This run uses the IHP SG13G2 PDK with a modified .lib file. The gates' delay, capacitance and power values were changed, so the results differ from those of the original IHP SG13G2. The other PDK files (.lef, .gds, wire RC) are unchanged.

`src/rtl/mem_stage_pkg.sv`:
```
// Shared definitions for the memory-access stage: FSM encoding, alignment
// mask and the default timeout limit.
package mem_stage_pkg;

  typedef enum logic [1:0] {
    ST_IDLE = 2'd0,
    ST_REQ  = 2'd1,
    ST_RESP = 2'd2
  } mem_state_e;

  localparam logic [1:0] ALIGN_MASK      = 2'b11;
  localparam int         DEFAULT_TIMEOUT = 255;

  function automatic logic is_word_aligned(input logic [31:0] addr);
    return (addr[1:0] & ALIGN_MASK) == 2'b00;
  endfunction

endpackage

```
`src/rtl/mem_timeout_counter.sv`:
```
// Cycle counter for an outstanding memory request; tc_o flags the last
// cycle the request may stay open.
module mem_timeout_counter #(
  parameter int WIDTH = 16,
  parameter int LIMIT = 255
) (
  input  logic clk_i,
  input  logic rst_i,
  input  logic clr_i,
  input  logic en_i,
  output logic tc_o
);

  localparam logic [WIDTH-1:0] TC_VAL = WIDTH'(LIMIT - 1);

  logic [WIDTH-1:0] count;

  always_ff @(posedge clk_i or negedge rst_i) begin
    if (!rst_i)
      count <= '0;
    else if (clr_i)
      count <= '0;
    else if (en_i)
      count <= count + WIDTH'(1);
  end

  assign tc_o = (count == TC_VAL);

endmodule

```
`src/rtl/mem_access_stage.sv`:
```
// MEM stage: issues loads/stores over a req/ready handshake, stalls upstream
// while an access is open, aborts hung accesses and flags misaligned ones.
module mem_access_stage
  import mem_stage_pkg::*;
#(
  parameter int TIMEOUT_CYCLES = DEFAULT_TIMEOUT,
  parameter int CNT_WIDTH      = 16
) (
  input  logic        clk_i,
  input  logic        rst_i,
  input  logic        valid_i,
  input  logic        MemRead_i,
  input  logic        MemWrite_i,
  input  logic        RegWrite_i,
  input  logic        MemtoReg_i,
  input  logic [31:0] ALUResult_i,
  input  logic [31:0] WriteData_i,
  input  logic [4:0]  RDaddr_i,
  output logic        mem_req_o,
  output logic        mem_we_o,
  output logic [31:0] mem_addr_o,
  output logic [31:0] mem_wdata_o,
  input  logic        mem_ready_i,
  input  logic [31:0] mem_rdata_i,
  output logic        stall_o,
  output logic        RegWrite_o,
  output logic        MemtoReg_o,
  output logic [31:0] Data1_o,
  output logic [31:0] Data2_o,
  output logic [4:0]  RDaddr_o,
  output logic        err_o,
  input  logic        err_clr_i
);

  mem_state_e  state;
  logic [31:0] rdata_q;
  logic        fault_q;
  logic        mem_op, start, misalign, done, timeout, tc;

  assign mem_op   = valid_i & (MemRead_i | MemWrite_i);
  assign start    = (state == ST_IDLE) &  mem_op &  is_word_aligned(ALUResult_i);
  assign misalign = (state == ST_IDLE) &  mem_op & ~is_word_aligned(ALUResult_i);
  assign done     = (state == ST_REQ)  &  mem_ready_i;
  assign timeout  = (state == ST_REQ)  & ~mem_ready_i & tc;

  mem_timeout_counter #(
    .WIDTH (CNT_WIDTH),
    .LIMIT (TIMEOUT_CYCLES)
  ) u_timeout (
    .clk_i (clk_i),
    .rst_i (rst_i),
    .clr_i (state != ST_REQ),
    .en_i  (state == ST_REQ),
    .tc_o  (tc)
  );

  always_ff @(posedge clk_i or negedge rst_i) begin
    if (!rst_i) begin
      state       <= ST_IDLE;
      mem_req_o   <= 1'b0;
      mem_we_o    <= 1'b0;
      mem_addr_o  <= '0;
      mem_wdata_o <= '0;
      rdata_q     <= '0;
      fault_q     <= 1'b0;
      err_o       <= 1'b0;
    end else begin
      if (misalign || timeout)
        err_o <= 1'b1;
      else if (err_clr_i)
        err_o <= 1'b0;

      case (state)
        ST_IDLE: begin
          if (start) begin
            state       <= ST_REQ;
            mem_req_o   <= 1'b1;
            mem_we_o    <= MemWrite_i;
            mem_addr_o  <= ALUResult_i;
            mem_wdata_o <= WriteData_i;
            fault_q     <= 1'b0;
          end
        end
        ST_REQ: begin
          if (done) begin
            rdata_q   <= mem_we_o ? '0 : mem_rdata_i;
            mem_req_o <= 1'b0;
            mem_we_o  <= 1'b0;
            state     <= ST_RESP;
          end else if (timeout) begin
            rdata_q   <= '0;
            fault_q   <= 1'b1;
            mem_req_o <= 1'b0;
            mem_we_o  <= 1'b0;
            state     <= ST_RESP;
          end
        end
        ST_RESP: state <= ST_IDLE;
        default: state <= ST_IDLE;
      endcase
    end
  end

  // RESP re-reads the held EX/MEM inputs; only Data1 comes from the access.
  always_comb begin
    stall_o    = 1'b0;
    RegWrite_o = 1'b0;
    Data1_o    = '0;
    case (state)
      ST_IDLE: begin
        stall_o    = start;
        RegWrite_o = valid_i & RegWrite_i & ~mem_op;
      end
      ST_REQ:  stall_o = 1'b1;
      ST_RESP: begin
        Data1_o    = rdata_q;
        RegWrite_o = RegWrite_i & ~fault_q;
      end
      default: ;
    endcase
    if (!rst_i)
      stall_o = 1'b0;
  end

  assign Data2_o    = ALUResult_i;
  assign RDaddr_o   = RDaddr_i;
  assign MemtoReg_o = MemtoReg_i;

endmodule

```
`config.mk`:
```
export PLATFORM = ihp-sg13g2
export DESIGN_NAME = mem_access_stage
export DESIGN_NICKNAME = d
export VERILOG_FILES = /design/src/rtl/mem_stage_pkg.sv /design/src/rtl/mem_timeout_counter.sv /design/src/rtl/mem_access_stage.sv
export SDC_FILE = /design/constraint.sdc
export NUM_CORES = 1
export LEC_CHECK = 0
export ABC_AREA = 0
export CAP_MARGIN = 5
export CORE_ASPECT_RATIO = 0.8
export CORE_MARGIN = 24
export CORE_UTILIZATION = 45
export DETAILED_ROUTE_END_ITERATION = 10
export DONT_BUFFER_PORTS = 1
export GPL_TIMING_DRIVEN = 0
export LIB_FILES = /design/modified/sg13g2_stdcell_typ_1p20V_25C.lib
export PLACE_DENSITY = 0.76
export SYNTH_ARGS = -nofsm -noshare
export SYNTH_HDL_FRONTEND = slang
export SYNTH_SLANG_ARGS = --single-unit
export TNS_END_PERCENT = 30
```
`constraint.sdc`:
```
create_clock -name clk_i -period 1.82 [get_ports clk_i]
set_input_delay 0.273 -clock clk_i [delete_from_list [all_inputs] [get_ports clk_i]]
set_output_delay 0.273 -clock clk_i [all_outputs]
set_load 0.02 [all_outputs]
```
`ihp-sg13g2_excerpts/config.mk`:
```
# Some lines of ihp-sg13g2/config.mk
# The design's config.mk overrides what is set with ?=.
export DONT_USE_CELLS += \
sg13g2_lgcp_1 \
sg13g2_sighold \
sg13g2_slgcp_1 \
sg13g2_dfrbp_2
export CORE_MARGIN ?= 17.5
export PLACE_DENSITY ?= 0.65
export MIN_ROUTING_LAYER    ?= Metal2
export MAX_ROUTING_LAYER    ?= Metal5
```
`ihp-sg13g2_excerpts/tech.lef`:
```
# Some lines of ihp-sg13g2/lef/sg13g2_tech.lef
LAYER Metal2
  TYPE ROUTING ;
  DIRECTION VERTICAL ;
  PITCH 0.48 ;
  WIDTH 0.20 ;
END Metal2
LAYER Metal3
  TYPE ROUTING ;
  DIRECTION HORIZONTAL ;
  PITCH 0.42 ;
  WIDTH 0.20 ;
END Metal3
LAYER Metal4
  TYPE ROUTING ;
  DIRECTION VERTICAL ;
  PITCH 0.48 ;
  WIDTH 0.20 ;
END Metal4
LAYER Metal5
  TYPE ROUTING ;
  DIRECTION HORIZONTAL ;
  PITCH 0.42 ;
  WIDTH 0.20 ;
END Metal5
# Some lines of ihp-sg13g2/lef/sg13g2_stdcell.lef
SITE CoreSite
  CLASS CORE ;
  SIZE 0.48 BY 3.78 ;
END CoreSite
```
`ihp-sg13g2_excerpts/setRC.tcl`:
```
# Some lines of ihp-sg13g2/setRC.tcl
# kohm/um and pF/um, for estimates until the routed wires are extracted.
set_layer_rc -layer Metal2 -resistance 2.53519E-03 -capacitance 1.69121E-04
set_layer_rc -layer Metal3 -resistance 1.54329E-03 -capacitance 1.82832E-04
set_layer_rc -layer Metal4 -resistance 6.31424E-04 -capacitance 1.66454E-04
set_layer_rc -layer Metal5 -resistance 6.84051E-04 -capacitance 8.57431E-05
set_wire_rc -signal -resistance 2.07259E-03 -capacitance 1.73072E-04
set_wire_rc -clock -resistance 2.48603E-03 -capacitance 1.44812E-04
```
`ihp-sg13g2_excerpts/modified/cells.lib`:
```
/* modified .lib: these are not the original PDK's values */
/* Excerpt of the modified library that the flow read. Cells: for some kinds of gate, the type with
   the most total area after synthesis of the first run. It also covers part of the worst setup path
   after layout of the first run. Some of that path's arcs have their delay table, with only the
   index points near the path's slews and loads. Further tables are examples, with their first few
   index points only. Everything else is left out. */
/* /design/modified/sg13g2_stdcell_typ_1p20V_25C.lib (modified) */
library (sg13g2_stdcell_typ_1p20V_25C) {
  delay_model : table_lookup;
  capacitive_load_unit (1,pf);
  leakage_power_unit : "1pW";
  time_unit : "1ns";
  voltage_unit : "1V";
  nom_voltage : 1.2;
  power_lut_template (POWER_7x7ds1) {
    variable_1 : input_transition_time;
    variable_2 : total_output_net_capacitance;
  }
  lu_table_template (TIMING_DELAY_7x7ds1) {
    variable_1 : input_net_transition;
    variable_2 : total_output_net_capacitance;
  }
  power_lut_template (passive_POWER_7x1ds1) {
    variable_1 : input_transition_time;
  }
  cell (sg13g2_a21o_1) {
    area : 12.7008;
    cell_leakage_power : 251.691;
    pin (X) {
      direction : "output";
      function : "((A1*A2)+B1)";
      timing () {
        related_pin : "A1";
        timing_sense : positive_unate;
        timing_type : combinational;
        cell_rise (TIMING_DELAY_7x7ds1) {
          index_1 ("0.0186, 0.0966");
          index_2 ("0.001, 0.0234");
          values ( \
            "0.134076, 0.251424", \
            "0.193627, 0.311182" \
          );
        }
      }
    }
    pin (A1) {
      direction : "input";
      capacitance : 0.00274476;
    }
    pin (A2) {
      direction : "input";
      capacitance : 0.00283541;
    }
    pin (B1) {
      direction : "input";
      capacitance : 0.00265795;
    }
  }
  cell (sg13g2_and2_1) {
    area : 9.072;
    cell_leakage_power : 166.508;
    pin (X) {
      direction : "output";
      function : "(A*B)";
      timing () {
        related_pin : "A";
        timing_sense : positive_unate;
        timing_type : combinational;
        cell_rise (TIMING_DELAY_7x7ds1) {
          index_1 ("0.0186, 0.0966, 0.174");
          index_2 ("0.001, 0.0234");
          values ( \
            "0.0987833, 0.201272", \
            "0.146746, 0.250685", \
            "0.17822, 0.283391" \
          );
        }
      }
      internal_power () {
        related_pin : "B";
        rise_power (POWER_7x7ds1) {
          index_1 ("0.0186, 0.0966");
          index_2 ("0.001, 0.0234");
          values ( \
            "0.00882037, 0.00927466", \
            "0.00854209, 0.00894876" \
          );
        }
      }
    }
    pin (A) {
      direction : "input";
      capacitance : 0.00200862;
    }
    pin (B) {
      direction : "input";
      capacitance : 0.00200353;
    }
  }
  cell (sg13g2_buf_1) {
    area : 7.2576;
    cell_leakage_power : 152.237;
    pin (X) {
      direction : "output";
      function : "A";
    }
    pin (A) {
      direction : "input";
      capacitance : 0.00205968;
    }
  }
  cell (sg13g2_buf_16) {
    area : 45.36;
    pin (X) {
      direction : "output";
      function : "A";
      timing () {
        related_pin : "A";
        timing_sense : positive_unate;
        timing_type : combinational;
        cell_rise (TIMING_DELAY_7x7ds1) {
          index_1 ("0.0186, 0.0966");
          index_2 ("0.001, 0.3744, 0.624");
          values ( \
            "0.0783574, 0.181919, 0.243604", \
            "0.131054, 0.236286, 0.297842" \
          );
        }
      }
    }
    pin (A) {
      direction : "input";
      capacitance : 0.0155154;
    }
  }
  cell (sg13g2_buf_8) {
    area : 23.5872;
    pin (X) {
      direction : "output";
      function : "A";
      timing () {
        related_pin : "A";
        timing_sense : positive_unate;
        timing_type : combinational;
        cell_rise (TIMING_DELAY_7x7ds1) {
          index_1 ("0.174, 0.3294");
          index_2 ("0.001, 0.1872");
          values ( \
            "0.165586, 0.271958", \
            "0.215382, 0.328002" \
          );
        }
      }
    }
    pin (A) {
      direction : "input";
      capacitance : 0.00779486;
    }
  }
  cell (sg13g2_dfrbpq_1) {
    area : 48.9888;
    cell_leakage_power : 704.512;
    pin (Q) {
      direction : "output";
      function : "IQ";
    }
    pin (CLK) {
      direction : "input";
      capacitance : 0.00252041;
      internal_power () {
        rise_power (passive_POWER_7x1ds1) {
          index_1 ("0.0186, 0.0966, 0.174");
          values ( \
            "0.0100526, 0.00970106, 0.00972508" \
          );
        }
      }
    }
    pin (D) {
      direction : "input";
      capacitance : 0.00129185;
    }
    pin (RESET_B) {
      direction : "input";
      capacitance : 0.00462886;
    }
    ff (IQ,IQN) {
      clear : "RESET_B'";
      clocked_on : "CLK";
      next_state : "D";
    }
  }
  cell (sg13g2_dfrbpq_2) {
    area : 50.8032;
    pin (Q) {
      direction : "output";
      function : "IQ";
      timing () {
        related_pin : "CLK";
        timing_sense : non_unate;
        timing_type : rising_edge;
        cell_fall (TIMING_DELAY_7x7ds1) {
          index_1 ("0.0186, 0.0966, 0.174");
          index_2 ("0.001, 0.0468, 0.078");
          values ( \
            "0.333592, 0.458338, 0.528456", \
            "0.408746, 0.533348, 0.603542", \
            "0.459376, 0.583968, 0.65417" \
          );
        }
      }
    }
    pin (CLK) {
      direction : "input";
      capacitance : 0.00252894;
    }
    pin (D) {
      direction : "input";
      capacitance : 0.00129518;
    }
    pin (RESET_B) {
      direction : "input";
      capacitance : 0.00466896;
    }
    ff (IQ,IQN) {
      clear : "RESET_B'";
      clocked_on : "CLK";
      next_state : "D";
    }
  }
  cell (sg13g2_inv_1) {
    area : 5.4432;
    cell_leakage_power : 74.3438;
    pin (Y) {
      direction : "output";
      function : "!(A)";
    }
    pin (A) {
      direction : "input";
      capacitance : 0.0026954;
    }
  }
  cell (sg13g2_inv_2) {
    area : 7.2576;
    pin (Y) {
      direction : "output";
      function : "!(A)";
      timing () {
        related_pin : "A";
        timing_sense : negative_unate;
        timing_type : combinational;
        cell_rise (TIMING_DELAY_7x7ds1) {
          index_1 ("0.0966, 0.174, 0.3294");
          index_2 ("0.001, 0.0468");
          values ( \
            "0.0484754, 0.182471", \
            "0.0595102, 0.230551", \
            "0.072683, 0.305405" \
          );
        }
      }
    }
    pin (A) {
      direction : "input";
      capacitance : 0.00533439;
    }
  }
  cell (sg13g2_mux2_1) {
    area : 18.144;
    cell_leakage_power : 317.777;
    pin (X) {
      direction : "output";
      function : "(!S*A0)+(S*A1)";
      timing () {
        related_pin : "A0";
        timing_sense : positive_unate;
        timing_type : combinational;
        cell_rise (TIMING_DELAY_7x7ds1) {
          index_1 ("0.0186, 0.0966, 0.174");
          index_2 ("0.001, 0.0234");
          values ( \
            "0.149304, 0.282764", \
            "0.216419, 0.350508", \
            "0.26209, 0.397866" \
          );
        }
      }
      internal_power () {
        related_pin : "S";
        rise_power (POWER_7x7ds1) {
          index_1 ("0.0186, 0.0966, 0.174");
          index_2 ("0.001, 0.0234");
          values ( \
            "0.0108014, 0.0112543", \
            "0.0106927, 0.0111226", \
            "0.0106555, 0.0110012" \
          );
        }
      }
    }
    pin (A0) {
      direction : "input";
      capacitance : 0.00314202;
    }
    pin (A1) {
      direction : "input";
      capacitance : 0.00325961;
    }
    pin (S) {
      direction : "input";
      capacitance : 0.00570685;
    }
  }
  cell (sg13g2_nand2_1) {
    area : 7.2576;
    cell_leakage_power : 108.057;
    pin (Y) {
      direction : "output";
      function : "!(A*B)";
    }
    pin (A) {
      direction : "input";
      capacitance : 0.00251076;
    }
    pin (B) {
      direction : "input";
      capacitance : 0.00259096;
    }
  }
  cell (sg13g2_nand2b_1) {
    area : 9.072;
    pin (Y) {
      direction : "output";
      function : "!(!A_N*B)";
      timing () {
        related_pin : "A_N";
        timing_sense : positive_unate;
        timing_type : combinational;
        cell_fall (TIMING_DELAY_7x7ds1) {
          index_1 ("0.0186, 0.0966");
          index_2 ("0.001, 0.0234, 0.039");
          values ( \
            "0.103999, 0.263419, 0.36979", \
            "0.157464, 0.317868, 0.424495" \
          );
        }
      }
    }
    pin (A_N) {
      direction : "input";
      capacitance : 0.0019507;
    }
    pin (B) {
      direction : "input";
      capacitance : 0.00263207;
    }
  }
  cell (sg13g2_nor2_1) {
    area : 7.2576;
    cell_leakage_power : 163.359;
    pin (Y) {
      direction : "output";
      function : "!(A+B)";
    }
    pin (A) {
      direction : "input";
      capacitance : 0.00307109;
    }
    pin (B) {
      direction : "input";
      capacitance : 0.00294825;
    }
  }
  cell (sg13g2_nor4_2) {
    area : 21.7728;
    pin (Y) {
      direction : "output";
      function : "!(A+B+C+D)";
      timing () {
        related_pin : "D";
        timing_sense : negative_unate;
        timing_type : combinational;
        cell_rise (TIMING_DELAY_7x7ds1) {
          index_1 ("0.0186, 0.0966, 0.174");
          index_2 ("0.001, 0.0468");
          values ( \
            "0.114569, 0.625442", \
            "0.159228, 0.672577", \
            "0.192114, 0.722818" \
          );
        }
      }
    }
    pin (A) {
      direction : "input";
      capacitance : 0.00581647;
    }
    pin (B) {
      direction : "input";
      capacitance : 0.00577433;
    }
    pin (C) {
      direction : "input";
      capacitance : 0.00572878;
    }
    pin (D) {
      direction : "input";
      capacitance : 0.00558931;
    }
  }
  cell (sg13g2_o21ai_1) {
    area : 9.072;
    cell_leakage_power : 167.165;
    pin (Y) {
      direction : "output";
      function : "!((A1+A2)*B1)";
      timing () {
        related_pin : "A2";
        timing_sense : negative_unate;
        timing_type : combinational;
        cell_fall (TIMING_DELAY_7x7ds1) {
          index_1 ("0.0186, 0.0966");
          index_2 ("0.001, 0.0234, 0.039");
          values ( \
            "0.0786448, 0.267346, 0.39572", \
            "0.125131, 0.337482, 0.467514" \
          );
        }
      }
    }
    pin (A1) {
      direction : "input";
      capacitance : 0.00370871;
    }
    pin (A2) {
      direction : "input";
      capacitance : 0.00367466;
    }
    pin (B1) {
      direction : "input";
      capacitance : 0.00353059;
    }
  }
  cell (sg13g2_or4_1) {
    area : 14.5152;
    cell_leakage_power : 150.172;
    pin (X) {
      direction : "output";
      function : "(A+B+C+D)";
      timing () {
        related_pin : "A";
        timing_sense : positive_unate;
        timing_type : combinational;
        cell_rise (TIMING_DELAY_7x7ds1) {
          index_1 ("0.0186, 0.0966, 0.174");
          index_2 ("0.001, 0.0234, 0.039");
          values ( \
            "0.0763315, 0.155026, 0.204955", \
            "0.125012, 0.203533, 0.253479", \
            "0.158651, 0.238568, 0.288332" \
          );
        }
      }
    }
    pin (A) {
      direction : "input";
      capacitance : 0.0020444;
    }
    pin (B) {
      direction : "input";
      capacitance : 0.00197275;
    }
    pin (C) {
      direction : "input";
      capacitance : 0.00194687;
    }
    pin (D) {
      direction : "input";
      capacitance : 0.00188201;
    }
  }
  cell (sg13g2_xnor2_1) {
    area : 14.5152;
    cell_leakage_power : 255.145;
    pin (Y) {
      direction : "output";
      function : "!(A^B)";
      timing () {
        related_pin : "A";
        timing_sense : non_unate;
        timing_type : combinational;
        cell_rise (TIMING_DELAY_7x7ds1) {
          index_1 ("0.0186, 0.0966");
          index_2 ("0.001, 0.0234");
          values ( \
            "0.0799623, 0.27403", \
            "0.120449, 0.321317" \
          );
        }
      }
    }
    pin (A) {
      direction : "input";
      capacitance : 0.0047223;
    }
    pin (B) {
      direction : "input";
      capacitance : 0.00427418;
    }
  }
}
```
# results with the modified .lib
Word level (Yosys, flattened, before mapping). Cells that the tools add are included.

Input port bits: 110. Flip-flop bits (word level): 118. Output and inout bits: 139. Logic and storage cells: 70.

$add $sub $neg: 1. Equal/unequal tests: 8. Bitwise operators: 15. Reduce and logical (&&, ||, !) cells: 12. Mux-type cells: 25.

Operators by type and width (number): two-way mux 32 bit (4); two-way mux 16 bit (2); adder 16 x 1 -> 16 bit (second input constant) (1); == test 16 x 8 -> 1 bit (second input constant) (1); bitwise AND 1 bit (10); two-way mux 1 bit (10); case mux 1 bit (2 select lines) (5); nonzero test 2 bit (4); two-way mux 2 bit (3); != test 2 bit (second input constant) (3); AND reduction 2 bit (3); zero test 2 bit (2); inverter 1 bit (4); case mux 2 bit (2 select lines) (1); AND reduction 4 bit (1); != test 3 bit (second input constant) (1); AND reduction 3 bit (1); == test 2 x 1 -> 1 bit (second input constant) (1); == test 2 bit (second input constant) (1); != test 2 x 1 -> 1 bit (second input constant) (1); logical OR 1 bit (1); bitwise OR 1 bit (1).

Logic depth before layout (Yosys ltp). Gate-level depths: netlist of the first run.

Depth after elaboration: 6. Mapped depth: 7. Mapped depth without buffers: 4.

Hierarchy. Synthesis of the first run repeated with hierarchy kept, for this count alone.

Cell total of the unflattened synthesis: 445. Area, all modules: 9693.1 um2.

Modules (own cells, without submodules): mem_access_stage (instances 1, seq. area each 4996.9 um2, area an instance 8005.7 um2, cells each 348); mem_timeout_counter (instances 1, seq. area each 783.8 um2, area an instance 1687.4 um2, cells each 97).

Worst setup path after synthesis of the first run. No wires, ideal clock.

Path type: register to output. Start: register state[1]. End: output port stall_o. Path buffers: 3. Stages on the path, launching flop included: 8. Required time: 1.547 ns. Slack: -0.129 ns. Arrival time: 1.676 ns. Path through: dfrbpq_1 nand2b_1 nor4_2 buf_4 buf_8 buf_8 o21ai_1 inv_1.

Longest elaborated chain between the ends: 5. Elaborated cells between the ends (all ways): 6. Classes of those cells: eq/ne: 1; mux: 2; bitwise: 2; reduce/logical: 1.

Ends and longest elaborated chain: start, declared (RTL line mem_access_stage.sv:35) `mem_state_e state;`; start signal, assigned (RTL line mem_access_stage.sv:59) `state <= ST_IDLE;`; start signal, assigned (RTL line mem_access_stage.sv:76) `state <= ST_REQ;`; start signal, assigned (RTL line mem_access_stage.sv:89) `state <= ST_RESP;`; zero test 2 bit (RTL line mem_access_stage.sv:41, mem_access_stage.sv:109); bitwise AND 1 bit (2 in series) (RTL line mem_access_stage.sv:41) `assign start = (state == ST_IDLE) & mem_op & is_word_aligned(ALUResult_i);`; case mux 1 bit (2 select lines) * (RTL line mem_access_stage.sv:109) `case (state)`; two-way mux 1 bit * (RTL line mem_access_stage.sv:121) `if (!rst_i)`; end, declared (RTL line mem_access_stage.sv:25) `output logic stall_o,`.

Every way passes the cells marked *; elsewhere a longest branch is shown, timed or not.

Final worst setup path of the first run. Same ends and word-level chain as after synthesis.

Cells and area after synthesis of the first run, for the excerpt's cell types.
Instances and area: dfrbpq_1 (number 118, total area 5780.7 um2); mux2_1 (number 63, total area 1143.1 um2); and2_1 (number 66, total area 598.8 um2); a21o_1 (number 33, total area 419.1 um2); buf_1 (number 45, total area 326.6 um2); buf_8 (number 10, total area 235.9 um2); nor2_1 (number 19, total area 137.9 um2); xnor2_1 (number 9, total area 130.6 um2); nand2_1 (number 7, total area 50.8 um2); inv_1 (number 8, total area 43.5 um2); nor4_2 (number 2, total area 43.5 um2); nand2b_1 (number 3, total area 27.2 um2); or4_1 (number 1, total area 14.5 um2); o21ai_1 (number 1, total area 9.1 um2); types not in the excerpt (13) (number 42, total area 462.6 um2); all cells (number 427, total area 9423.9 um2).

Slew, load and delay along the final worst setup path of the first run. Extracted parasitics: loads include the wires, and delays are computed at the effective capacitance, not at the whole load.

Path type: register to output. Clock arrival at the launching flip-flop: 0.5097 ns.

Arc by arc: dfrbpq_2 (pins CLK -> Q, transitions rise -> fall, input wire delay 0.0000 ns, slew at the input 0.0330 ns, fanout 2, load 0.0104 pF, arc delay 0.3730 ns); nand2b_1 (pins A_N -> Y, transitions fall -> fall, input wire delay 0.0001 ns, slew at the input 0.0592 ns, fanout 2, load 0.0103 pF, arc delay 0.1982 ns); nor4_2 (pins D -> Y, transitions fall -> rise, input wire delay 0.0001 ns, slew at the input 0.1189 ns, fanout 1, load 0.0114 pF, arc delay 0.2866 ns); buf_8 (pins A -> X, transitions rise -> rise, input wire delay 0.0002 ns, slew at the input 0.2952 ns, fanout 2, load 0.0285 pF, arc delay 0.2207 ns); buf_16 (pins A -> X, transitions rise -> rise, input wire delay 0.0007 ns, slew at the input 0.0554 ns, fanout 2, load 0.0217 pF, arc delay 0.1090 ns); buf_16 (pins A -> X, transitions rise -> rise, input wire delay 0.0003 ns, slew at the input 0.0295 ns, fanout 2, load 0.0276 pF, arc delay 0.0930 ns); buf_16 (pins A -> X, transitions rise -> rise, input wire delay 0.0007 ns, slew at the input 0.0296 ns, fanout 2, load 0.0202 pF, arc delay 0.0911 ns); buf_16 (pins A -> X, transitions rise -> rise, input wire delay 0.0003 ns, slew at the input 0.0273 ns, fanout 2, load 0.0143 pF, arc delay 0.0879 ns); o21ai_1 (pins A2 -> Y, transitions rise -> fall, input wire delay 0.0003 ns, slew at the input 0.0252 ns, fanout 1, load 0.0062 pF, arc delay 0.1271 ns); inv_2 (pins A -> Y, transitions fall -> rise, input wire delay 0.0001 ns, slew at the input 0.1498 ns, fanout 1, load 0.0300 pF, arc delay 0.1561 ns).

Arrival time: 2.2560 ns. Required time: 1.5470 ns. Slack: -0.7090 ns.

# results with the modified .lib
==> metrics.md, run 1 <==
| Metric | Value |
|---|---|
| CTS tree | `done` |
| Tapcells | `0` |
| RSZ-0062 raised after global routing | `true` |
| Final GP Congestion | `0.645` |
| Slew Limit Fails | `0` |
| Initial antenna violation count | `0` |
| Most frequent cells in the layout | `dfrbpq_1 (110), buf_1 (71), mux2_1 (63)` |
| Gr usage total | `0.0807` |
| Most common cell after layout, fill and taps aside | `dfrbpq_1` |
| Max-Cap Viols | `0` |
| CP Max Fanout | `2` |
| Maximum vdd drop | `0.00638 V` |
| Initial detailed-routing violation count | `171` |
| Initial Utilization | `0.467` |
| Clk_skew | `0.00895 ns` |
| DRC viols | `0` |
| P&R area growth vs syn | `36.5%` |
| Most Frequent Cell on Critical Path | `buf_16` |
| Final period util | `1.39` |
| First-pass GRT wire length | `32,900 um` |
| Clk buf depth | `3` |
| Slew margin rel. | `0.854` |
| Die footprint | `0.0372 mm^2` |
| Clock-pin slew on the worst setup and hold paths | `0.03 ns` |
| Via density | `6.24` |
| Inserted Diodes | `0` |
| Core area | `0.0202 mm^2` |
| Complex-gate fraction of the synthesized area | `0.0506` |
| Largest family of logic cells by synthesized area | `simple AND/OR/NAND/NOR gates` |
| Flop2flop setup slack | `-0.62 ns` |
| Cell Rows | `33` |
| XOR/XNOR share of the synthesized area | `0.0216` |
| Vias in the first global route | `3,770` |
| Die Span Y | `177 um` |
| Delay of the slowest critical-path stage | `0.37 ns` |
| Largest net degree at the start of global routing | `120` |
| TritonCTS Buffers | `49` |
| Crit path cell chain | `nand2b_1 -> nor4_2 -> buf_8 -> buf_16 -> buf_16 -> buf_16 -> buf_16 -> o21ai_1 -> inv_2` |
| Worst path slowest cell | `dfrbpq_2` |
| Synthesized cell area | `0.00942 mm^2` |
| Synth Net Count | `537` |
| Crit path buf inv count | `6` |
| Setup ws final | `-0.709 ns` |
| Clock Latency Late Sink | `0.52 ns` |
| WL per Instance | `41.3 um` |
| Mapped Avg Cell Area | `22.1 um^2` |
| Endpoints failing setup | `141` |
| Worst Hold Class | `primary input to asynchronous set/reset pin` |
| Failing checks | `negative hold slack, max-fanout violations, negative setup slack` |
| Crit path launch type | `register` |
| WL final | `24,200 um` |
| Worst-Margin Slew | `0.367 ns` |
| Status | `complete, but fails checks` |
| WHS | `-0.0124 ns` |
| Final hold vios | `15` |
| PortBufs | `0` |
| Simple-gate share of the synthesized area | `0.122` |
| Reg2Reg Launch Point | `state[1]$_DFFE_PN0P_` |
| Synth cell types | `27` |
| I/O Pins | `249` |
| Die W | `210 um` |
| Static leakage | `943 nW` |
| Tmin final | `2.53 ns` |
| Clock tree sinks | `118` |
| Reg2reg end | `mem_we_o$_DFFE_PN0P_` |
| Post-DRT Antenna Nets | `0` |
| CP delay by family, top | `buffers and inverters` |
| Max-fanout violation count | `1` |
| Share of cells above drive strength 1 | `0.253` |
| Crit end category | `primary output` |
| 1st-pass router iterations | `5` |
| Required time worst endpoint | `1.55 ns` |
| Final Core Density | `0.637` |
| Synth Flop Type | `dfrbpq_1` |
| H-tree levels | `5` |
| CP Class | `register to primary output` |
| CP startpoint | `state[1]$_DFFE_PN0P_` |
| Post-DP HPWL | `16,700 um` |
| Final net count | `687` |
| DP Area | `0.00961 mm^2` |
| YS warnings | `1` |
| Vias | `3,659` |
| Max Clk Rate | `395 MHz` |
| Mux contribution to synthesized area | `0.121` |
| Worst EP arrival | `2.26 ns` |
| Mapped Cells | `427` |
| Final Instance Area | `0.0129 mm^2` |
| R2R cell count | `8` |
| Seq cells post-synth | `118` |
| GRT Residual Overflow | `0` |
| Clock root cell | `buf_8` |
| Register area share after synthesis | `0.613` |
| PwrDens | `767 mW/mm^2` |
[flip-flops by register name, summed over array words and instances, names as in the netlist]
name / flops
mem_we_o: 1
u_timeout.count: 16
err_o: 1
rdata_q: 32
mem_wdata_o: 32
state: 2
mem_req_o: 1
fault_q: 1
mem_addr_o: 32
[worst max path at each step]
stage                                     to  slack, ns  depth (start not counted)
6_report                             stall_o      -0.71                          9
5_1_grt                              stall_o      -0.87                          9
4_1_cts                              stall_o      -0.77                          9
3_5_place_dp      mem_wdata_o[6]$_DFFE_PN0P_      -1.31                          8
3_3_place_gp         rdata_q[11]$_DFFE_PN0P_      -0.36                          6
2_1_floorplan  u_timeout.count[15]$_DFF_PN0_      -0.10                          5
[synth_stat cells, types with 2 or more instances]
cell	instances	area [um^2]
xnor2_1	9	131
nand2b_1	3	27.2
buf_8	10	236
nor2_1	19	138
xor2_1	5	72.6
nor4_2	2	43.5
a21o_1	33	419
nand3_1	4	36.3
nand2_1	7	50.8
buf_4	3	43.5
nor3_1	5	45.4
and2_1	66	599
dfrbpq_1	118	5780
nor4_1	5	54.4
inv_1	8	43.5
buf_2	2	18.1
buf_1	45	327
a22oi_1	2	21.7
mux2_1	63	1140
nor2b_1	5	45.4
a21oi_1	3	27.2
nand4_1	4	43.5
and4_1	2	29.0
[cell type report]
class | instances | area, um^2
fill | 895 | 7320
clock buffer | 50 | 1510
timing repair buffer | 100 | 1660
inverter | 8 | 45.4
multi-input combinational | 241 | 3090
clock inverter | 10 | 54.4
sequential | 118 | 5800
buffer | 59 | 704
[routing by layer]
layer / routed length, um / vias to the layer above / share of wire / global-route usage
Metal5: 24 / - / 0.00099 / 0
Metal4: 205 / 3 / 0.0085 / 0
Metal3: 11200 / 43 / 0.46 / 0.135
Metal2: 12800 / 1802 / 0.53 / 0.195
Metal1: - / 1811 / - / -
[power breakdown]
part	switching, W	total [W]	internal, W
clock	0.000978	0.00292	0.00195
combinational	0.000561	0.00149	0.000929
sequential	0.000947	0.00545	0.00450
total	0.00249	0.00986	0.00738
[cells by family (layout without fill, tap and decap cells)]
| kind of cell | after synthesis | in the layout |
|---|---|---|
| buffers and inverters | 68 | 227 |
| multiplexers | 63 | 63 |
| AND/OR/NAND/NOR | 125 | 125 |
| flip-flops | 118 | 118 |
| XOR/XNOR | 14 | 14 |
| AO/OA/AOI/OAI | 39 | 39 |
[per-stage QoR]
stage	setup slack, ns	TNS (ns)	power (W)	std cells	hold slack [ns]
after floorplan	-0.101	-1.93	0.00613	427	0.467
after global placement	-0.358	-28.71	0.00650	427	0.539
after detailed placement	-1.31	-80.26	0.00660	446	0.539
after CTS	-0.773	-68.23	0.00977	552	0.0000832
after global routing	-0.867	-73.25	0.0102	586	-0.000486
final	-0.709	-57.22	0.00986	586	-0.0124
[timing repair]
item                                   in CTS  in global routing
hold buffers                               14                 30
resized for setup                         104                 24
endpoints found under the hold margin      14                 32
setup buffers                              33                  6
pin swaps                                  12                  5
setup endpoints to repair                 145                145
(Power assumes the default switching activity.)
==> run 2, diff against run 1 <==
clock period = 2.1 ns   (was 1.82 ns; I/O delays follow)
# results with the modified .lib
==> run 2 against run 1 <==
Net effect:
- the flow finishes with violations (max-fanout violations, negative setup slack)
- first-iteration DRC count down 1.2%
- cell area down 4.8%
- hold slack better by 0.046 ns
- sequential cell count is the same
- global-route usage rose by 0.067 points
- highest routed layer is now Metal4
==> metrics.md, run 2 (synthesis gave the netlist of run 1 again) <==
| Metric | Value |
|---|---|
| Final net count | `652 (-5.1%)` |
| CP Max Fanout | `3 (+1)` |
| Largest net degree at the start of global routing | `120 (unchanged)` |
| DRC viols | `0 (unchanged)` |
| TritonCTS Buffers | `49 (unchanged)` |
| 1st-pass router iterations | `4 (-1)` |
| Worst-Margin Slew | `0.349 ns (-0.0176 ns)` |
| Combinational Power Share | `0.149 (-0.002)` |
| WL per Instance | `42.0 um (+1.7%)` |
| Crit path launch type | `register` |
| Top Registers | `mem_addr_o (32), mem_wdata_o (32), rdata_q (32)` |
| Final period util | `1.19` |
| Inserted Diodes | `0 (unchanged)` |
| Final hold vios | `0 (-15)` |
| Vias | `3,397 (-7.2%)` |
| Clk buf depth | `3 (unchanged)` |
| Clock Latency Late Sink | `0.52 ns (about the same)` |
| Clock-pin slew on the worst setup and hold paths | `0.03 ns (about the same)` |
| Max Clk Rate | `399 MHz` |
| WL final | `23,100 um (-4.6%)` |
| Initial Utilization | `0.467 (unchanged)` |
| PwrDens | `695 mW/mm^2 (-9.4%)` |
| Initial detailed-routing violation count | `169 (-1.2%)` |
| Core area | `0.0202 mm^2 (unchanged)` |
| Setup TNS | `-27.17 ns (+30.05 ns)` |
| Gr usage total | `0.0814 (+0.000675)` |
| Switching Share | `0.250 (-0.00204)` |
| Max-fanout violation count | `1 (unchanged)` |
| Clk_skew | `0.0107 ns (+0.00175 ns)` |
| P&R area growth vs syn | `29.9%` |
| Post-DP HPWL | `16,900 um (+1.7%)` |
| Die footprint | `0.0372 mm^2 (unchanged)` |
| Initial antenna violation count | `0 (unchanged)` |
| Endpoints failing setup | `122 (-13%)` |
| Static leakage | `998 nW (+5.8%)` |
| Clk pwr share | `0.297 (about the same)` |
| Final GP Congestion | `0.656 (+1.7%)` |
| Final Instance Area | `0.0122 mm^2 (-4.8%)` |
| CP Class | `register to primary output` |
| Maximum vdd drop | `0.00945 V (+48%)` |
| Tapcells | `0 (unchanged)` |
| PortBufs | `0 (unchanged)` |
| Clock tree sinks | `118 (unchanged)` |
| Most frequent cells in the layout | `dfrbpq_1 (112), buf_1 (79), mux2_1 (63)` |
| Fillers | `917 (+2.5%)` |
| Worst Hold Class | `primary input to asynchronous set/reset pin` |
| Cell Rows | `33 (unchanged)` |
| Via density | `6.18 (-1.1%)` |
| Tmin final | `2.51 ns` |
| Register area | `0.00579 mm^2 (about the same)` |
| Pint | `0.00638 W (-14%)` |
| Required time worst endpoint | `1.78 ns (+0.23 ns)` |
| Share of cells above drive strength 1 | `0.260 (+0.00744)` |
| GRT Residual Overflow | `0 (unchanged)` |
| Most common cell after layout, fill and taps aside | `dfrbpq_1` |
| Post-DRT Antenna Nets | `0 (unchanged)` |
| Worst EP arrival | `2.19 ns (-0.07 ns)` |
| Max-Cap Viols | `0 (unchanged)` |
| Area taken by multi-input logic gates | `0.00309 mm^2 (-0.18%)` |
| H-tree levels | `5 (unchanged)` |
| Vias in the first global route | `3,780 (+0.27%)` |
| Clock root cell | `buf_8` |
| Setup ws final | `-0.408 ns (+0.301 ns)` |
| Seq pwr share | `0.554 (about the same)` |
| Slew Limit Fails | `0 (unchanged)` |
| First-pass GRT wire length | `33,100 um (+0.46%)` |
| Crit end category | `primary output` |
| Slew margin rel. | `0.861 (+0.00701)` |
| Status | `complete, but fails checks` |
| Switch Pwr | `0.00213 W (-15%)` |
| I/O Pins | `249 (unchanged)` |
| Die Span Y | `177 um (unchanged)` |
| Die W | `210 um (unchanged)` |
| Overall power | `0.00850 W (-14%)` |
| Failing checks | `max-fanout violations, negative setup slack` |
| CTS tree | `done` |
| DP Area | `0.00956 mm^2 (-0.53%)` |
| RSZ-0062 raised after global routing | `true` |
run 2: changes by cell type in the layout (fill, tap and decap cells not counted), sizes merged:
| cell | delta |
|---|---|
| buf | +7 |
| dlygate4sd3 | -43 |
run 2: area by class of cell:
| type | count | share of cell area |
|---|---|---|
| plain buffers | 60 | 0.0639 |
| inverters | 8 | 0.00371 |
| clock buffers | 49 | 0.123 |
| repair buffers | 64 | 0.0796 |
| clock inverters | 10 | 0.00445 |
| multi-input cells | 241 | 0.252 |
| flip-flops and latches | 118 | 0.473 |
run 2: power by group through the flow:
stage	Sequential (W)	Clock [W]	Combinational, W
after CTS	0.00472	0.00254	0.00126
final	0.00471	0.00252	0.00127
after global placement	0.00470	0	0.000919
after detailed placement	0.00473	0	0.000994
after global routing	0.00478	0.00266	0.00138
after floorplan	0.00450	0	0.000800
run 2: layer usage:
metal | share of wire | wire length (um) | up-vias | global-route usage
Metal3 | 0.48 | 11100 | 29 | 0.138
Metal4 | 0.0057 | 131 | 0 | 0
Metal2 | 0.52 | 11900 | 1629 | 0.194
Metal5 | 0 | 0 | - | 0
Metal1 | - | - | 1739 | -
run 2: through the flow:
step | cells | utilization | setup slack, ns | hold slack [ns]
floorplan | 427 | - | 0.109 | 0.509
global placement | 427 | 0.467 | -0.181 | 0.567
CTS | 546 | 0.602 | -0.479 | 0.0138
global route | 550 | 0.607 | -0.603 | 0.00107
finish | 550 | 0.607 | -0.408 | 0.0340
detailed placement | 446 | 0.474 | -1.13 | 0.581
run 2: what timing repair did:
item                                    in CTS  in global routing
resized for setup                          109                 10
pin swaps                                   16                  4
setup buffers                               48                  8
endpoints found under the setup margin     125                139
endpoints found under the hold margin        0                  4
hold buffers                                 0                  1
run 2: critical path: stages, from the launching register on:
cell and delay, ns:
dfrbpq_2 0.36, nand2b_1 0.18, nor4_2 0.31, buf_4 0.25
buf_8 0.12, buf_16 0.09, buf_16 0.09, o21ai_1 0.13
inv_2 0.16
run 2: path summary, 6_finish.rpt:
path | cells after the start | slack [ns] | start | to
min in group clk_i | 1 | 0.05 | WriteData_i[21] | mem_wdata_o[21]$_DFFE_PN0P_
max | 8 | -0.41 | state[1]$_DFFE_PN0P_ | stall_o
min reg2reg | 1 | 0.60 | rdata_q[26]$_DFFE_PN0P_ | rdata_q[26]$_DFFE_PN0P_
max reg2reg | 13 | -0.35 | state[1]$_DFFE_PN0P_ | rdata_q[23]$_DFFE_PN0P_
min | 0 | 0.03 | rst_i | mem_wdata_o[27]$_DFFE_PN0P_
max in group asynchronous | 1 | 1.38 | rst_i | mem_addr_o[4]$_DFFE_PN0P_
==> run 3, diff against run 2 <==
ABC_AREA = 1   (was 0)
CORE_MARGIN = 25   (was 24)
# results with the modified .lib
==> run 3 against run 2 <==
Net effect:
- the flow still finishes with violations (max-fanout violations, negative setup slack)
- clock skew shrank 0.0035 ns
- maximum frequency shrank 3.3%
- synthesized area is 0.98% lower
- sequential power hardly changed
- utilization increased by 3.0 points
- register-to-register slack worse by 0.14 ns
- hold slack lost 0.011 ns
==> metrics.md, run 3 <==
| Metric | Value |
|---|---|
| Die W | `211 um (+0.57%)` |
| Top Registers | `mem_addr_o (32), mem_wdata_o (32), rdata_q (32)` |
| WL final | `25,100 um (+8.5%)` |
| WL per Instance | `39.2 um (-6.8%)` |
| Most Frequent Cell on Critical Path | `nand2_2` |
| PwrDens | `668 mW/mm^2 (-3.9%)` |
| Most frequent cells in the layout | `dfrbpq_1 (112), nand2_2 (83), buf_1 (69)` |
| Synth top cells by count | `nand2_1 (150), dfrbpq_1 (118), mux2_1 (62)` |
| Initial detailed-routing violation count | `189 (+12%)` |
| CP Class | `register to register` |
| PortBufs | `0 (unchanged)` |
| Vias in the first global route | `3,932 (+4.0%)` |
| Via density | `6.05 (-2.0%)` |
| Top cell type's share of synthesized area | `0.619 (+0.00608)` |
| H-tree levels | `5 (unchanged)` |
| Core area | `0.0200 mm^2 (-0.89%)` |
| Final Instance Area | `0.0127 mm^2 (+4.1%)` |
| Area taken by multi-input logic gates | `0.00314 mm^2 (+1.7%)` |
| Max Clk Rate | `386 MHz (-3.3%)` |
| Worst-Margin Slew | `0.344 ns (-0.00560 ns)` |
| Largest net degree at the start of global routing | `120 (unchanged)` |
| Clock Latency Late Sink | `0.52 ns (about the same)` |
| Max-Cap Viols | `0 (unchanged)` |
| Count leader, synth | `nand2_1` |
| Post-DRT Antenna Nets | `0 (unchanged)` |
| Gr usage total | `0.0800 (-0.00141)` |
| Fillers | `831 (-9.4%)` |
| CTS tree | `done` |
| I/O Pins | `249 (unchanged)` |
| GRT Residual Overflow | `0 (unchanged)` |
| Delay of the slowest critical-path stage | `0.38 ns (+0.02 ns)` |
| 1st-pass router iterations | `5 (+1)` |
| Worst path depth | `14 (+6)` |
| Pre-CTS WS | `-0.690 ns (+0.440 ns)` |
| Share of cells above drive strength 1 | `0.364 (+0.104)` |
| Required time worst endpoint | `2.32 ns (+0.54 ns)` |
| Cell Rows | `33 (unchanged)` |
| Endpoints failing setup | `112 (-8.2%)` |
| Worst EP arrival | `2.82 ns (+0.63 ns)` |
| Synth Flop Type | `dfrbpq_1` |
| Seq cells post-synth | `118 (unchanged)` |
| Clock tree sinks | `118 (unchanged)` |
| Mapped Avg Cell Area | `18.4 um^2 (-16%)` |
| Initial Utilization | `0.467 (about the same)` |
| Synth Net Count | `616 (+15%)` |
| Final hold vios | `0 (unchanged)` |
| Register area | `0.00579 mm^2 (unchanged)` |
| Final period util | `1.24 (+0.0408)` |
| WHS | `0.0226 ns (-0.0114 ns)` |
| DP Area | `0.00946 mm^2 (-1.0%)` |
| Clk_skew | `0.00724 ns (-0.00346 ns)` |
| Overall power | `0.00851 W (about the same)` |
| Synthesized cell area | `0.00933 mm^2 (-0.98%)` |
| Setup ws final | `-0.494 ns (-0.0856 ns)` |
| Register area share after synthesis | `0.619 (+0.00608)` |
| Static leakage | `946 nW (-5.2%)` |
| DRC viols | `0 (unchanged)` |
| Synth cell types | `26 (-3.7%)` |
| Status | `complete, but fails checks` |
| Final Core Density | `0.637 (+0.0304)` |
| CP Max Fanout | `5 (+2)` |
| Mapped Cells | `506 (+19%)` |
| Die footprint | `0.0377 mm^2 (+1.3%)` |
| Post-DP HPWL | `17,000 um (+0.27%)` |
| Main area contributors after synthesis | `dfrbpq_1 (62%), mux2_1 (12%), nand2_1 (12%), buf_1 (3.7%), inv_1 (3.4%)` |
| Worst path slowest cell | `dfrbpq_2` |
| Max-fanout violation count | `1 (unchanged)` |
| Tapcells | `0 (unchanged)` |
| Most common cell after layout, fill and taps aside | `dfrbpq_1` |
| R2R cell count | `14 (+1)` |
| Inserted Diodes | `0 (unchanged)` |
| Worst Hold Class | `primary input to register` |
| YS warnings | `1 (unchanged)` |
| CP delay by family, top | `simple AND/OR/NAND/NOR gates` |
| WHS Path Cells | `2` |
| Clock root cell | `buf_8` |
| Initial antenna violation count | `0 (unchanged)` |
| Failing checks | `max-fanout violations, negative setup slack` |
| Vias | `3,874 (+14%)` |
| Maximum vdd drop | `0.00416 V (-56%)` |
| First-pass GRT wire length | `33,100 um (about the same)` |
| Clock-pin slew on the worst setup and hold paths | `0.03 ns (about the same)` |
| Dominant cell type by area after synthesis | `dfrbpq_1` |
| Crit end category | `register` |
| Final GP Congestion | `0.599 (-8.8%)` |
| Slew margin rel. | `0.863 (+0.00223)` |
| Slew Limit Fails | `0 (unchanged)` |
| Crit path launch type | `register` |
| Die Span Y | `179 um (+0.77%)` |
| RSZ-0062 raised after global routing | `true` |
| Crit path cell chain | `buf_1 -> inv_2 -> and2_2 -> buf_8 -> nand2_2 -> nor4_2 -> nand2_2 -> buf_2 -> nand2_2 -> inv_4 -> buf_8 -> buf_2 -> nand2_1 -> nand2_1` |
| TritonCTS Buffers | `49 (unchanged)` |
| Final net count | `742 (+14%)` |
| Clk buf depth | `3 (unchanged)` |
| P&R area growth vs syn | `36.5%` |
| Tmin final | `2.59 ns (+0.0856 ns)` |
| Flop2flop setup slack | `-0.49 ns (-0.14 ns)` |
| Crit path buf inv count | `7 (+2)` |
run 3: power breakdown:
| part | internal [W] | switching [W] |
|---|---|---|
| sequential | 0.00388 | 0.000830 |
| combinational | 0.000686 | 0.000590 |
| clock | 0.00168 | 0.000838 |
| total | 0.00625 | 0.00226 |
run 3: kinds of logic after synthesis:
| kind of cell | after synthesis | share of synthesized area |
|---|---|---|
| flops | 118 | 0.619 |
| mux | 62 | 0.121 |
| xor+xnor | 1 | 0.00156 |
| compound gates | 12 | 0.0117 |
| simple gates | 196 | 0.163 |
| buf+inv | 117 | 0.0834 |
run 3: through the flow:
stage | setup TNS, ns | instances
6_report | -18.24 | 640
5_1_grt | -31.78 | 640
4_1_cts | -2.17 | 634
3_5_place_dp | -37.74 | 524
3_3_place_gp | -9.65 | 506
2_1_floorplan | 0 | 506
run 3: final cells by class:
cell class / instances / area share
clock buffers: 49 / 0.118
plain buffers: 56 / 0.0453
inverters: 60 / 0.0377
clock inverters: 10 / 0.00427
flip-flops and latches: 118 / 0.455
repair buffers: 76 / 0.0934
multi-input cells: 271 / 0.247
run 3: worst paths after layout:
check	from	end
setup / recovery	state[1]$_DFFE_PN0P_	rdata_q[6]$_DFFE_PN0P_
hold / removal	mem_rdata_i[22]	rdata_q[22]$_DFFE_PN0P_
setup reg to reg	state[1]$_DFFE_PN0P_	rdata_q[6]$_DFFE_PN0P_
hold reg to reg	rdata_q[4]$_DFFE_PN0P_	rdata_q[4]$_DFFE_PN0P_
max in group asynchronous	rst_i	rdata_q[22]$_DFFE_PN0P_
min in group asynchronous	rst_i	mem_wdata_o[10]$_DFFE_PN0P_
run 3: timing repair:
action                                  CTS  global route
gates cloned                              0             0
endpoints found under the setup margin  134           134
hold endpoints to repair                 17             3
pin swaps                                 5            10
resized for setup                        79           166
setup buffers                            35            19
hold buffers                             17             3
run 3: routing by layer:
layer   up-vias  GRT usage  routed length [um]
Metal1     1902          -                   -
Metal2     1861      0.214               14700
Metal3      111      0.116                9590
Metal4        0    0.00285                 778
Metal5        -          0                   0
run 3: worst reg2reg max path, delay by kind of cell, from the launching register on:
| family | cells | stage delay, ns |
|---|---|---|
| buffers and inverters | 7 | 0.83 |
| and+or+nand+nor | 7 | 1.09 |
| DFF | 1 | 0.38 |
